File: config.mk
export PLATFORM = ihp-sg13g2
export DESIGN_NAME = fechadura_ctrl_n_flat
export DESIGN_NICKNAME = d
export VERILOG_FILES = /design/src/rtl/fechadura_pkg.sv /design/src/rtl/fechadura_if.sv /design/src/rtl/fechadura_senha_cmp.sv /design/src/rtl/fechadura_ctrl_n.sv /design/src/flat_wrapper.sv
export SDC_FILE = /design/constraint.sdc
export NUM_CORES = 1
export LEC_CHECK = 0
export ABC_CLOCK_PERIOD_IN_PS = 10300
export BUFFER_PORTS_ARGS = -buffer_cell sg13g2_buf_4
export CORE_UTILIZATION = 54
export DETAILED_ROUTE_END_ITERATION = 6
export PLACE_DENSITY = 0.89
export RECOVER_POWER = 50
export SLEW_MARGIN = 20
export SYNTH_ARGS = -nofsm -noshare
export SYNTH_HDL_FRONTEND = slang
export SYNTH_SLANG_ARGS = --single-unit
File: constraint.sdc
create_clock -name clk -period 10.3 [get_ports clk]
set_input_delay 1.545 -clock clk [delete_from_list [all_inputs] [get_ports clk]]
set_output_delay 1.545 -clock clk [all_outputs]
set_load 0.02 [all_outputs]
File: src/rtl/fechadura_pkg.sv
// rtl/fechadura_pkg.sv - shared types and constants for the door lock controller
package fechadura_pkg;

  localparam int N_DIG_DEF = 20;

  typedef logic [4*N_DIG_DEF-1:0] senha_t;

  localparam senha_t SENHA_VAZIA    = '1;
  localparam senha_t MASTER_DEFAULT = {{(4*N_DIG_DEF-16){1'b1}}, 16'h1234};

  typedef enum logic [2:0] {
    TRANCADA,
    VALIDAR,
    BLOQUEADO,
    NP,
    DESTRANCADA,
    ABERTA,
    BIPANDO,
    SETUP
  } estado_t;

  typedef struct packed {
    logic       bip_en;
    logic [7:0] bip_time;
    logic [7:0] tranca_time;
  } cfg_t;

  localparam cfg_t CFG_DEFAULT = '{bip_en: 1'b1, bip_time: 8'd5, tranca_time: 8'd5};

  // A zero time would expire on the first tick; treat it as one second.
  function automatic logic [7:0] no_zero(input logic [7:0] t);
    return (t == 8'd0) ? 8'd1 : t;
  endfunction

endpackage

File: src/rtl/fechadura_if.sv
// rtl/fechadura_if.sv - password entry and setup write bus
interface fechadura_if #(
  parameter int N_SLOTS = 4,
  parameter int N_DIG   = 20
);
  localparam int SW = $clog2(N_SLOTS + 1);

  logic [4*N_DIG-1:0] senha_in;
  logic               senha_valid;
  logic               cfg_we;
  logic [SW-1:0]      cfg_slot;
  logic [4*N_DIG-1:0] cfg_senha;
  logic               cfg_bip_en;
  logic [7:0]         cfg_bip_time;
  logic [7:0]         cfg_tranca_time;
  logic               cfg_done;

  modport master (
    output senha_in, senha_valid, cfg_we, cfg_slot, cfg_senha,
           cfg_bip_en, cfg_bip_time, cfg_tranca_time, cfg_done
  );

  modport slave (
    input senha_in, senha_valid, cfg_we, cfg_slot, cfg_senha,
          cfg_bip_en, cfg_bip_time, cfg_tranca_time, cfg_done
  );
endinterface

File: src/rtl/fechadura_senha_cmp.sv
// rtl/fechadura_senha_cmp.sv - parallel compare of one entry against master and user slots
module senha_cmp #(
  parameter int N_SLOTS = 4,
  parameter int N_DIG   = 20
) (
  input  logic [4*N_DIG-1:0] entrada,
  input  logic [4*N_DIG-1:0] master,
  input  logic [4*N_DIG-1:0] slots [N_SLOTS],
  output logic               match_any,
  output logic               match_master
);
  localparam int W = 4 * N_DIG;

  logic               vazia;
  logic [N_SLOTS-1:0] hit;

  // An all-F entry is never a valid password, and an all-F slot is disabled.
  assign vazia = (entrada == {W{1'b1}});

  always_comb begin
    hit = '0;
    for (int i = 0; i < N_SLOTS; i++) begin
      hit[i] = (slots[i] != {W{1'b1}}) && (slots[i] == entrada);
    end
  end

  assign match_master = !vazia && (entrada == master);
  assign match_any    = match_master || (!vazia && (|hit));

endmodule

File: src/rtl/fechadura_ctrl_n.sv
// rtl/fechadura_ctrl_n.sv - door lock controller: state machine, timers, password store, lockout
module fechadura_ctrl_n
  import fechadura_pkg::*;
#(
  parameter int N_SLOTS  = 4,
  parameter int N_DIG    = 20,
  parameter int MAX_TENT = 5,
  parameter int T_BLOQ_S = 30,
  parameter int MAX_ESC  = 3,
  parameter int TICKS_S  = 1000
) (
  input  logic                          clk,
  input  logic                          rst,
  input  logic                          sensor_contato,
  input  logic                          botao_interno,
  input  logic                          botao_bloqueio,
  input  logic                          botao_config,
  fechadura_if.slave                    bus,
  output logic                          tranca,
  output logic                          bip,
  output logic                          teclado_en,
  output logic                          display_en,
  output logic                          setup_on,
  output logic                          bloqueado,
  output logic [$clog2(MAX_TENT+1)-1:0] tent_rest
);
  localparam int W     = 4 * N_DIG;
  localparam int SW    = $clog2(N_SLOTS + 1);
  localparam int TW    = $clog2(MAX_TENT + 1);
  localparam int EW    = (MAX_ESC > 0) ? $clog2(MAX_ESC + 1) : 1;
  localparam int PW    = (TICKS_S > 1) ? $clog2(TICKS_S) : 1;
  localparam int SEC_W = 16;

  localparam logic [W-1:0] VAZIA      = {W{SENHA_VAZIA[0]}};
  localparam logic [W-1:0] MASTER_INI = {{(W-16){1'b1}}, MASTER_DEFAULT[15:0]};

  estado_t          state, next;
  logic [W-1:0]     entrada, master;
  logic [W-1:0]     slots [N_SLOTS];
  cfg_t             cfg;
  logic [EW-1:0]    esc;
  logic             flag_cfg;
  logic [PW-1:0]    presc;
  logic [SEC_W-1:0] secs, limit;
  logic             sec_tick, expired, match_any, match_master;

  senha_cmp #(.N_SLOTS(N_SLOTS), .N_DIG(N_DIG)) u_cmp (
    .entrada      (entrada),
    .master       (master),
    .slots        (slots),
    .match_any    (match_any),
    .match_master (match_master)
  );

  assign sec_tick = (presc == PW'(TICKS_S - 1));

  always_comb begin
    limit = '1;
    case (state)
      DESTRANCADA: limit = SEC_W'(cfg.tranca_time);
      ABERTA:      limit = SEC_W'(cfg.bip_time);
      BLOQUEADO:   limit = SEC_W'(T_BLOQ_S) << esc;
      default:     limit = '1;
    endcase
  end

  assign expired = sec_tick && ((secs + SEC_W'(1)) >= limit);

  always_ff @(posedge clk or posedge rst) begin
    if (rst) state <= TRANCADA;
    else     state <= next;
  end

  always_comb begin
    next = state;
    case (state)
      TRANCADA: begin
        if (botao_interno)        next = DESTRANCADA;
        else if (bus.senha_valid) next = VALIDAR;
        else if (botao_bloqueio)  next = NP;
      end
      VALIDAR: begin
        if (match_any)                      next = (flag_cfg && match_master) ? SETUP : DESTRANCADA;
        else if (tent_rest == TW'(1))       next = BLOQUEADO;
        else                                next = TRANCADA;
      end
      BLOQUEADO: begin
        if (botao_interno) next = DESTRANCADA;
        else if (expired)  next = TRANCADA;
      end
      NP: begin
        if (botao_interno)       next = DESTRANCADA;
        else if (botao_bloqueio) next = TRANCADA;
      end
      DESTRANCADA: begin
        if (!sensor_contato) next = ABERTA;
        else if (expired)    next = TRANCADA;
      end
      ABERTA: begin
        if (sensor_contato)             next = DESTRANCADA;
        else if (expired && cfg.bip_en) next = BIPANDO;
      end
      BIPANDO: if (sensor_contato) next = DESTRANCADA;
      SETUP:   if (bus.cfg_done)   next = DESTRANCADA;
      default: next = TRANCADA;
    endcase
  end

  always_comb begin
    tranca     = 1'b1;
    bip        = 1'b0;
    teclado_en = 1'b1;
    display_en = 1'b1;
    setup_on   = 1'b0;
    bloqueado  = 1'b0;
    case (state)
      BLOQUEADO:           begin teclado_en = 1'b0; bloqueado = 1'b1; end
      NP:                  begin teclado_en = 1'b0; display_en = 1'b0; end
      DESTRANCADA, ABERTA: tranca = 1'b0;
      BIPANDO:             begin tranca = 1'b0; bip = 1'b1; end
      SETUP:               begin tranca = 1'b0; setup_on = 1'b1; teclado_en = 1'b0; end
      default:             ;
    endcase
  end

  // Prescaler and seconds counter restart on every state change so each timed state gets whole seconds.
  always_ff @(posedge clk or posedge rst) begin
    if (rst) begin
      presc <= '0;
      secs  <= '0;
    end else if (next != state) begin
      presc <= '0;
      secs  <= '0;
    end else if (sec_tick) begin
      presc <= '0;
      if (secs != '1) secs <= secs + SEC_W'(1);
    end else begin
      presc <= presc + PW'(1);
    end
  end

  always_ff @(posedge clk or posedge rst) begin
    if (rst) begin
      entrada   <= VAZIA;
      tent_rest <= TW'(MAX_TENT);
      esc       <= '0;
      flag_cfg  <= 1'b0;
    end else begin
      if (state == TRANCADA && bus.senha_valid) entrada <= bus.senha_in;
      if (state == TRANCADA && botao_config)    flag_cfg <= 1'b1;
      if (next == SETUP && state != SETUP)      flag_cfg <= 1'b0;
      if (state == VALIDAR) begin
        if (match_any) begin
          tent_rest <= TW'(MAX_TENT);
          esc       <= '0;
        end else begin
          tent_rest <= tent_rest - TW'(1);
        end
      end
      // Any way out of lockout restores the attempts; only the timed exit escalates.
      if (state == BLOQUEADO && next != BLOQUEADO) tent_rest <= TW'(MAX_TENT);
      if (state == BLOQUEADO && next == TRANCADA && esc != EW'(MAX_ESC)) esc <= esc + EW'(1);
    end
  end

  always_ff @(posedge clk or posedge rst) begin
    if (rst) begin
      master <= MASTER_INI;
      cfg    <= CFG_DEFAULT;
      for (int i = 0; i < N_SLOTS; i++) slots[i] <= VAZIA;
    end else if (state == SETUP && bus.cfg_we && bus.cfg_slot <= SW'(N_SLOTS)) begin
      if (bus.cfg_slot == '0 && bus.cfg_senha != VAZIA) master <= bus.cfg_senha;
      for (int i = 0; i < N_SLOTS; i++) begin
        if (bus.cfg_slot == SW'(i + 1)) slots[i] <= bus.cfg_senha;
      end
      cfg <= '{bip_en:      bus.cfg_bip_en,
               bip_time:    no_zero(bus.cfg_bip_time),
               tranca_time: no_zero(bus.cfg_tranca_time)};
    end
  end

endmodule

File: src/flat_wrapper.sv
// flat-port wrapper written by rule: the top's interface ports become plain ports
module fechadura_ctrl_n_flat import fechadura_pkg::*;
#(
  parameter int N_SLOTS  = 4,
  parameter int N_DIG    = 20,
  parameter int MAX_TENT = 5,
  parameter int T_BLOQ_S = 30,
  parameter int MAX_ESC  = 3,
  parameter int TICKS_S  = 1000
)
  (clk, rst, sensor_contato, botao_interno, botao_bloqueio, botao_config, tranca, bip, teclado_en, display_en, setup_on, bloqueado, tent_rest, bus_senha_in, bus_senha_valid, bus_cfg_we, bus_cfg_slot, bus_cfg_senha, bus_cfg_bip_en, bus_cfg_bip_time, bus_cfg_tranca_time, bus_cfg_done);
  fechadura_if #(.N_SLOTS(N_SLOTS), .N_DIG(N_DIG)) bus_i ();
  input  logic clk;
  input  logic rst;
  input  logic sensor_contato;
  input  logic botao_interno;
  input  logic botao_bloqueio;
  input  logic botao_config;
  output logic tranca;
  output logic bip;
  output logic teclado_en;
  output logic display_en;
  output logic setup_on;
  output logic bloqueado;
  output logic [$clog2(MAX_TENT+1)-1:0] tent_rest;
  input wire logic [$bits(bus_i.senha_in)-1:0] bus_senha_in;
  input wire logic [$bits(bus_i.senha_valid)-1:0] bus_senha_valid;
  input wire logic [$bits(bus_i.cfg_we)-1:0] bus_cfg_we;
  input wire logic [$bits(bus_i.cfg_slot)-1:0] bus_cfg_slot;
  input wire logic [$bits(bus_i.cfg_senha)-1:0] bus_cfg_senha;
  input wire logic [$bits(bus_i.cfg_bip_en)-1:0] bus_cfg_bip_en;
  input wire logic [$bits(bus_i.cfg_bip_time)-1:0] bus_cfg_bip_time;
  input wire logic [$bits(bus_i.cfg_tranca_time)-1:0] bus_cfg_tranca_time;
  input wire logic [$bits(bus_i.cfg_done)-1:0] bus_cfg_done;
  assign bus_i.senha_in = bus_senha_in;
  assign bus_i.senha_valid = bus_senha_valid;
  assign bus_i.cfg_we = bus_cfg_we;
  assign bus_i.cfg_slot = bus_cfg_slot;
  assign bus_i.cfg_senha = bus_cfg_senha;
  assign bus_i.cfg_bip_en = bus_cfg_bip_en;
  assign bus_i.cfg_bip_time = bus_cfg_bip_time;
  assign bus_i.cfg_tranca_time = bus_cfg_tranca_time;
  assign bus_i.cfg_done = bus_cfg_done;
  fechadura_ctrl_n #(.N_SLOTS(N_SLOTS), .N_DIG(N_DIG), .MAX_TENT(MAX_TENT), .T_BLOQ_S(T_BLOQ_S), .MAX_ESC(MAX_ESC), .TICKS_S(TICKS_S)) u_core (.clk(clk), .rst(rst), .sensor_contato(sensor_contato), .botao_interno(botao_interno), .botao_bloqueio(botao_bloqueio), .botao_config(botao_config), .bus(bus_i), .tranca(tranca), .bip(bip), .teclado_en(teclado_en), .display_en(display_en), .setup_on(setup_on), .bloqueado(bloqueado), .tent_rest(tent_rest));
endmodule
==> summary.txt, run 1 <==
WP data required = 10.51 ns
Vias = 24,500
antenna viol nets, final = 0
GR Util Metal3 = 23.2%
die area = 114,000 sq um
placed instance area = 51,300 sq um
Core Area = 90,300 sq um
WL/cell = 45.0 um
final setup vio count = 0
# hold bufs at CTS = 0
CP Capture Type = flop
largest net degree at the start of global routing = 17
CTS Buf Count = 84
chip height = 338 um
violated checks = max-fanout violations
Mapped Avg Cell Area = 17.5 sq um
CTS tree = done
GR peak layer = Metal2
Max Fclk = 244 MHz
max-fanout violation count = 1
register area share after synthesis = 52.5%
RSZ-0062 raised after global routing = false
Peak VDD IR = 1.94 mV
Yosys top cell area share = 52.5%
synth top area cells = dfrbpq_1, o21ai_1, xor2_1, nand2_1, xnor2_1
Buffers & Inverters on Critical Path = 6
vias in the first global route = 22,800
max-cap viol count = 0
r2r endpoint = u_core.secs[1]
H-tree levels = 4
cts repair resizes = 0
Initial DRT Pass Iterations = 7
Gate Count Post-Synth = 2,841
chip width = 338 um
Tightest Pin Transition = 0.695 ns
GP Congestion = 0.787
DR iter-0 viols = 3,270
area growth from synthesis to layout = 12.3%
GR Util Metal4 = 4.05%
Post-route DRC = 0
register bit total from synthesis = 532
Distinct cells, synth = 37
CP cell instances = buf_1 -> nand4_1 -> nor4_1 -> nand4_1 -> o21ai_1 -> buf_1 -> buf_1 -> buf_1 -> buf_1 -> buf_1 -> mux2_1
Reg clk slew, reported paths = 0.02 ns
setup bufs post-CTS = 0
Nets = 3,252
Via-to-Cell Ratio = 7.96
final hold vios = 0
Lkg Pwr = 2620 nW
r2r setup slk = 6.43 ns
Crit Path Max Fanout = 8
Fillers = 4,153
hold endpoint = u_core.master[60]
most common cell in the synthesized netlist = dfrbpq_1
outcome = complete, but fails checks
critical path's slowest cell = nor4_1
Hold Path Cell Cnt = 2
Synth top cells by count = dfrbpq_1, nand2_1, o21ai_1
HPWL after DPL = 108,000 um
Clock Sinks = 532
Mapped Area = 49,600 sq um
initial core utilization = 54.9%
part of the cycle the worst path needs = 39.8%
Root Buffer Master = buf_16
share of cells above drive strength 1 = 10.5%
GR Overflow Total = 0
largest area contributor in the netlist = dfrbpq_1
Site Rows = 79
Synth warnings = 1
pwr/cell area = 93.6 nW/um^2
I/O pin total = 198
CP arrival = 4.31 ns
Hold Path Class = flop to flop
Synth Flop Type = dfrbpq_1
element type at the critical path start = primary input
Reg area = 26,100 sq um
CP Class = primary input to flop
GR Util Metal2 = 34.4%
max-slew violations = 0
fin crit period = 4.10 ns
cell repeated most along the worst path = buf_1
port bufs = 197
fin util = 61.7%
CP max stage delay = 0.36 ns
final instance area = 55,700 sq um
Rel. slew slack = 72.3%
first-pass GRT wire length = 195,000 um
area of the multi-input gates = 20,400 sq um
Tap Count = 0
net count after synthesis = 3,030
Setup TNS = 0 ns
R2R depth = 11
reg-to-reg startpoint = u_core.entrada[57]
delay-heaviest family, CP = buffers and inverters
WL final = 138,000 um
Worst Skew = 0.0199 ns
Skew-Pair Late Insertion Delay = 0.34 ns
initial antenna violation count = 0
clk buf depth = 3
Hold Startpoint = u_core.master[60]
diode count = 0
tightest hold margin = 0.291 ns
Total Routing Usage GR = 15.4%
[worst register-to-register path: stages (launching register included)]
cell,delay (ns)
dfrbpq_1,0.33
xor2_1,0.25
nor4_1,0.44
nand4_1,0.48
nor3_1,0.58
and3_1,0.31
nor2_1,0.10
a221oi_1,0.30
mux2_2,0.32
buf_1,0.21
buf_1,0.24
nor4_2,0.17
[placed cells by master, fill, tap and decap left out, drive strengths merged, types with 6 or more instances in the layout]
cell	instances
buf	553
dfrbpq	532
nand2	507
o21ai	507
xor2	266
nor4	213
xnor2	155
nand4	108
nor2	42
mux2	29
nor3	28
nand3	21
nand2b	20
inv	20
a21oi	14
nor2b	11
and2	8
nand3b	7
and3	7
and4	6
a21o	6
a221oi	6
[per-layer routing]
layer   vias up  routed length [um]
Metal1    10600                   -
Metal2    11500               56200
Metal3     2032               57000
Metal4      358               19900
Metal5        -                5240
[sequential cells by signal, summed over array words and instances, names as in the netlist]
name              flops
u_core.slots        320
u_core.entrada       80
u_core.master        80
u_core.cfg           17
u_core.secs          16
u_core.presc         10
u_core.state          3
u_core.tent_rest      3
u_core.esc            2
u_core.flag_cfg       1
[worst max path at each step]
stage	to	depth (start not counted)	from	slack [ns]
after CTS	u_core.secs[1]	12	u_core.entrada[57]	6.43
final	u_core.master[10]	11	bus_cfg_senha[0]	6.20
after detailed placement	u_core.master[10]	11	bus_cfg_senha[30]	6.06
after global routing	u_core.master[10]	11	bus_cfg_senha[0]	6.17
after global placement	u_core.master[10]	11	bus_cfg_senha[30]	6.15
after floorplan	u_core.cfg[0]	1	rst	4.06
[logic make-up after synthesis]
| group | count (synthesis) | share of synthesized area (%) |
|---|---|---|
| xor+xnor | 421 | 12.3 |
| simple gates | 984 | 17.8 |
| buf+inv | 340 | 6.27 |
| flops | 532 | 52.5 |
| compound gates | 535 | 9.96 |
| mux | 29 | 1.06 |
[where the power goes]
group          internal, W  switching (W)
Sequential         0.00287      0.0000409
Combinational     0.000109       0.000171
Clock              0.00137       0.000658
Total              0.00434       0.000870
[metrics by stage]
stage	setup slack, ns	instances	total power [W]
4_1_cts	6.43	3075	0.00519
6_report	6.20	3075	0.00522
3_5_place_dp	6.06	2977	0.00319
2_1_floorplan	4.06	2841	0.00311
3_3_place_gp	6.15	2977	0.00319
5_1_grt	6.17	3075	0.00529
[layout make-up]
type / instances / share of cell area [%]
Sequential cell: 532 / 46.8
Multi-Input combinational cell: 1969 / 36.7
Timing Repair Buffer: 457 / 8.43
Clock buffer: 97 / 7.90
Inverter: 19 / 0.195
Clock inverter: 1 / 0.0195
No activity file was read; power rests on OpenSTA's default activity.
==> run 2: changes to the inputs <==
- ABC_AREA: not set -> 1
- ABC_CLOCK_PERIOD_IN_PS: 10300 -> 3500
- CORE_UTILIZATION: 54 -> 55
- clock period: 10.3 -> 3.5 ns (I/O delays scaled with it)
==> summary.txt, run 2 <==
Via-to-Cell Ratio = 7.95 (-0.12%)
GR Overflow Total = 0 (unchanged)
register area share after synthesis = 46.4% (-6.2 points)
net count after synthesis = 4,053 (+34%)
Peak VDD IR = 15.5 mV (+700%)
placed instance area = 58,800 sq um (+15%)
Mapped Area = 56,200 sq um (+13%)
CP arrival = 3.51 ns (-0.80 ns)
compound-cell area share of the yosys netlist = 10.4% (+0.47 points)
element type at the critical path start = flop
initial core utilization = 55.4% (+0.52 points)
chip width = 355 um (+4.9%)
diode count = 0 (unchanged)
CTS tree = done
Clock Sinks = 532 (unchanged)
XOR/XNOR share of the synthesized area = 10.2% (-2.1 points)
HPWL after DPL = 143,000 um (+33%)
# hold bufs at CTS = 0 (unchanged)
outcome = complete, but fails checks
max-slew violations = 0 (unchanged)
hold endpoint = u_core.entrada[60]
Lkg Pwr = 2810 nW (+7.3%)
CP Class = flop to flop
final instance area = 63,200 sq um (+14%)
GP Congestion = 0.918 (+17%)
commonest cells after routing, fill and taps aside = nand2_1, dfrbpq_1, inv_1
Tightest Pin Transition = 0.975 ns (+0.280 ns)
vias in the first global route = 30,400 (+33%)
Initial DRT Pass Iterations = 7 (unchanged)
clk buf depth = 3 (unchanged)
largest area contributor in the netlist = dfrbpq_1
Hold Startpoint = bus_senha_in[60]
first-pass GRT wire length = 251,000 um (+29%)
r2r endpoint = u_core.presc[9]
register bit total from synthesis = 532 (unchanged)
share of cells above drive strength 1 = 7.98% (-2.5 points)
Skew-Pair Late Insertion Delay = 0.45 ns (+0.11 ns)
Hold Path Class = primary input to flop
H-tree levels = 4 (unchanged)
RSZ-0062 raised after global routing = false
largest net degree at the start of global routing = 17 (unchanged)
Synth Flop Type = dfrbpq_1
max FFs per register = 320 (unchanged)
cts repair resizes = 0 (unchanged)
Post-route DRC = 56 (+56)
r2r setup slk = 0.27 ns (-6.16 ns)
Mapped Avg Cell Area = 14.5 sq um (-17%)
Metal3 wire len = 72,100 um (+26%)
part of the cycle the worst path needs = 92.3%
main combinational cell family by area after synthesis = simple AND/OR/NAND/NOR gates
CTS Buf Count = 84 (unchanged)
R2R depth = 16 (+5)
Rel. slew slack = 61.1% (-11 points)
mux share of post-synthesis cell area = 0.291% (-0.77 points)
Root Buffer Master = buf_16
DRT Metal2 WL = 66,500 um (+18%)
pwr/cell area = 385 nW/um^2 (+310%)
Reg clk slew, reported paths = 0.02 ns (about the same)
fin crit period = 3.23 ns
max-cap viol count = 0 (unchanged)
most common cell in the synthesized netlist = nand2_1
initial antenna violation count = 0 (unchanged)
Vias = 33,000 (+35%)
setup bufs post-CTS = 0 (unchanged)
routed wl Metal4 = 30,600 um (+54%)
Max Fclk = 309 MHz
WL final = 179,000 um (+30%)
DR iter-0 viols = 5,163 (+58%)
Core Area = 101,000 sq um (+12%)
port bufs = 197 (unchanged)
Largest regs = u_core.slots x320, u_core.entrada x80, u_core.master x80
Site Rows = 84 (+6.3%)
Setup TNS = 0 ns (unchanged)
Distinct cells, synth = 37 (unchanged)
antenna viol nets, final = 0 (unchanged)
Gate Count Post-Synth = 3,864 (+36%)
WL/cell = 43.2 um (-3.9%)
Synth warnings = 1 (unchanged)
I/O pin total = 198 (unchanged)
Crit Path Max Fanout = 6 (-2)
simple-gate share of the synthesized area = 23.7% (+5.8 points)
violated checks = design-rule violations, max-fanout violations
Total Routing Usage GR = 18.0% (+2.6 points)
Synth top cells by count = nand2_1, dfrbpq_1, inv_1
critical path launch point = u_core.entrada[55]
most common cell after layout, fill and taps aside = nand2_1
Worst Skew = 0.0879 ns (+0.0680 ns)
Biggest register = u_core.slots
die area = 126,000 sq um (+10%)
Yosys top cell area share = 46.4% (-6.2 points)
chip height = 355 um (+4.9%)
Tap Count = 0 (unchanged)
tightest hold margin = 0.211 ns (-0.0799 ns)
final setup vio count = 0 (unchanged)
CP Capture Type = flop
final hold vios = 0 (unchanged)
reg-to-reg startpoint = u_core.entrada[55]
area growth from synthesis to layout = 12.5%
Hold Path Cell Cnt = 2 (unchanged)
synth top area cells = dfrbpq_1, nand2_1, o21ai_1, xnor2_1, inv_1
max-fanout violation count = 1 (unchanged)
WP data required = 3.77 ns (-6.74 ns)
Nets = 4,323 (+33%)
[run 2: layer usage]
| layer | share of wire (%) | GRT usage [%] | up-vias |
|---|---|---|---|
| Metal5 | 5.6 | 1.78 | - |
| Metal4 | 17 | 5.93 | 940 |
| Metal3 | 40 | 27.5 | 3449 |
| Metal2 | 37 | 38.1 | 14800 |
| Metal1 | - | - | 13800 |
[run 2: logic make-up after synthesis]
kind of cell / Yosys count
AO/OA/AOI/OAI: 628
XOR/XNOR: 394
buffers and inverters: 789
flip-flops: 532
multiplexers: 9
AND/OR/NAND/NOR: 1512
[run 2: layout make-up]
cell class	count	area, sq um
clock buffer	97	4400
timing repair buffer	515	5200
fill	4913	38100
inverter	458	2510
clock inverter	1	10.9
multi-input combinational	2543	25100
sequential	532	26100
[run 2: worst max-delay path by stage]
stage	endpoint	cells after the start	slack (ns)
6_report	u_core.presc[9]	16	0.27
5_1_grt	u_core.presc[9]	16	0.14
4_1_cts	u_core.master[12]	11	0.45
3_5_place_dp	u_core.master[12]	11	0.17
3_3_place_gp	u_core.master[11]	11	0.21
2_1_floorplan	u_core.cfg[0]	1	0.49
[run 2: report_power, final]
part / switching [W] / total, W / internal [W]
Sequential: 0.00115 / 0.0107 / 0.00957
Combinational: 0.00533 / 0.00768 / 0.00235
Clock: 0.00193 / 0.00596 / 0.00403
Total: 0.00842 / 0.0244 / 0.0159
[run 2: metrics by stage]
step / total power [W] / util (%) / cells / worst slack (ns)
after CTS: 0.0237 / 62.4 / 4146 / 0.446
final: 0.0244 / 62.4 / 4146 / 0.269
after global routing: 0.0247 / 62.4 / 4146 / 0.144
after detailed placement: 0.0177 / 58.1 / 4048 / 0.172
after global placement: 0.0176 / 58.1 / 4048 / 0.215
after floorplan: 0.0147 / - / 3864 / 0.487
[run 2: critical path: stages (launching register included)]
cell and delay, ns:
dfrbpq_1 0.27, buf_1 0.18, inv_1 0.19, nand3_1 0.12
nor4_1 0.26, nand4_1 0.25, nor4_1 0.51, nor2_1 0.11
nand2_1 0.06, nor2b_1 0.10, nand3_1 0.22, nand2_1 0.11
a21oi_2 0.05, nand2_2 0.05, xnor2_1 0.19, nand3_1 0.28
nor2b_1 0.11
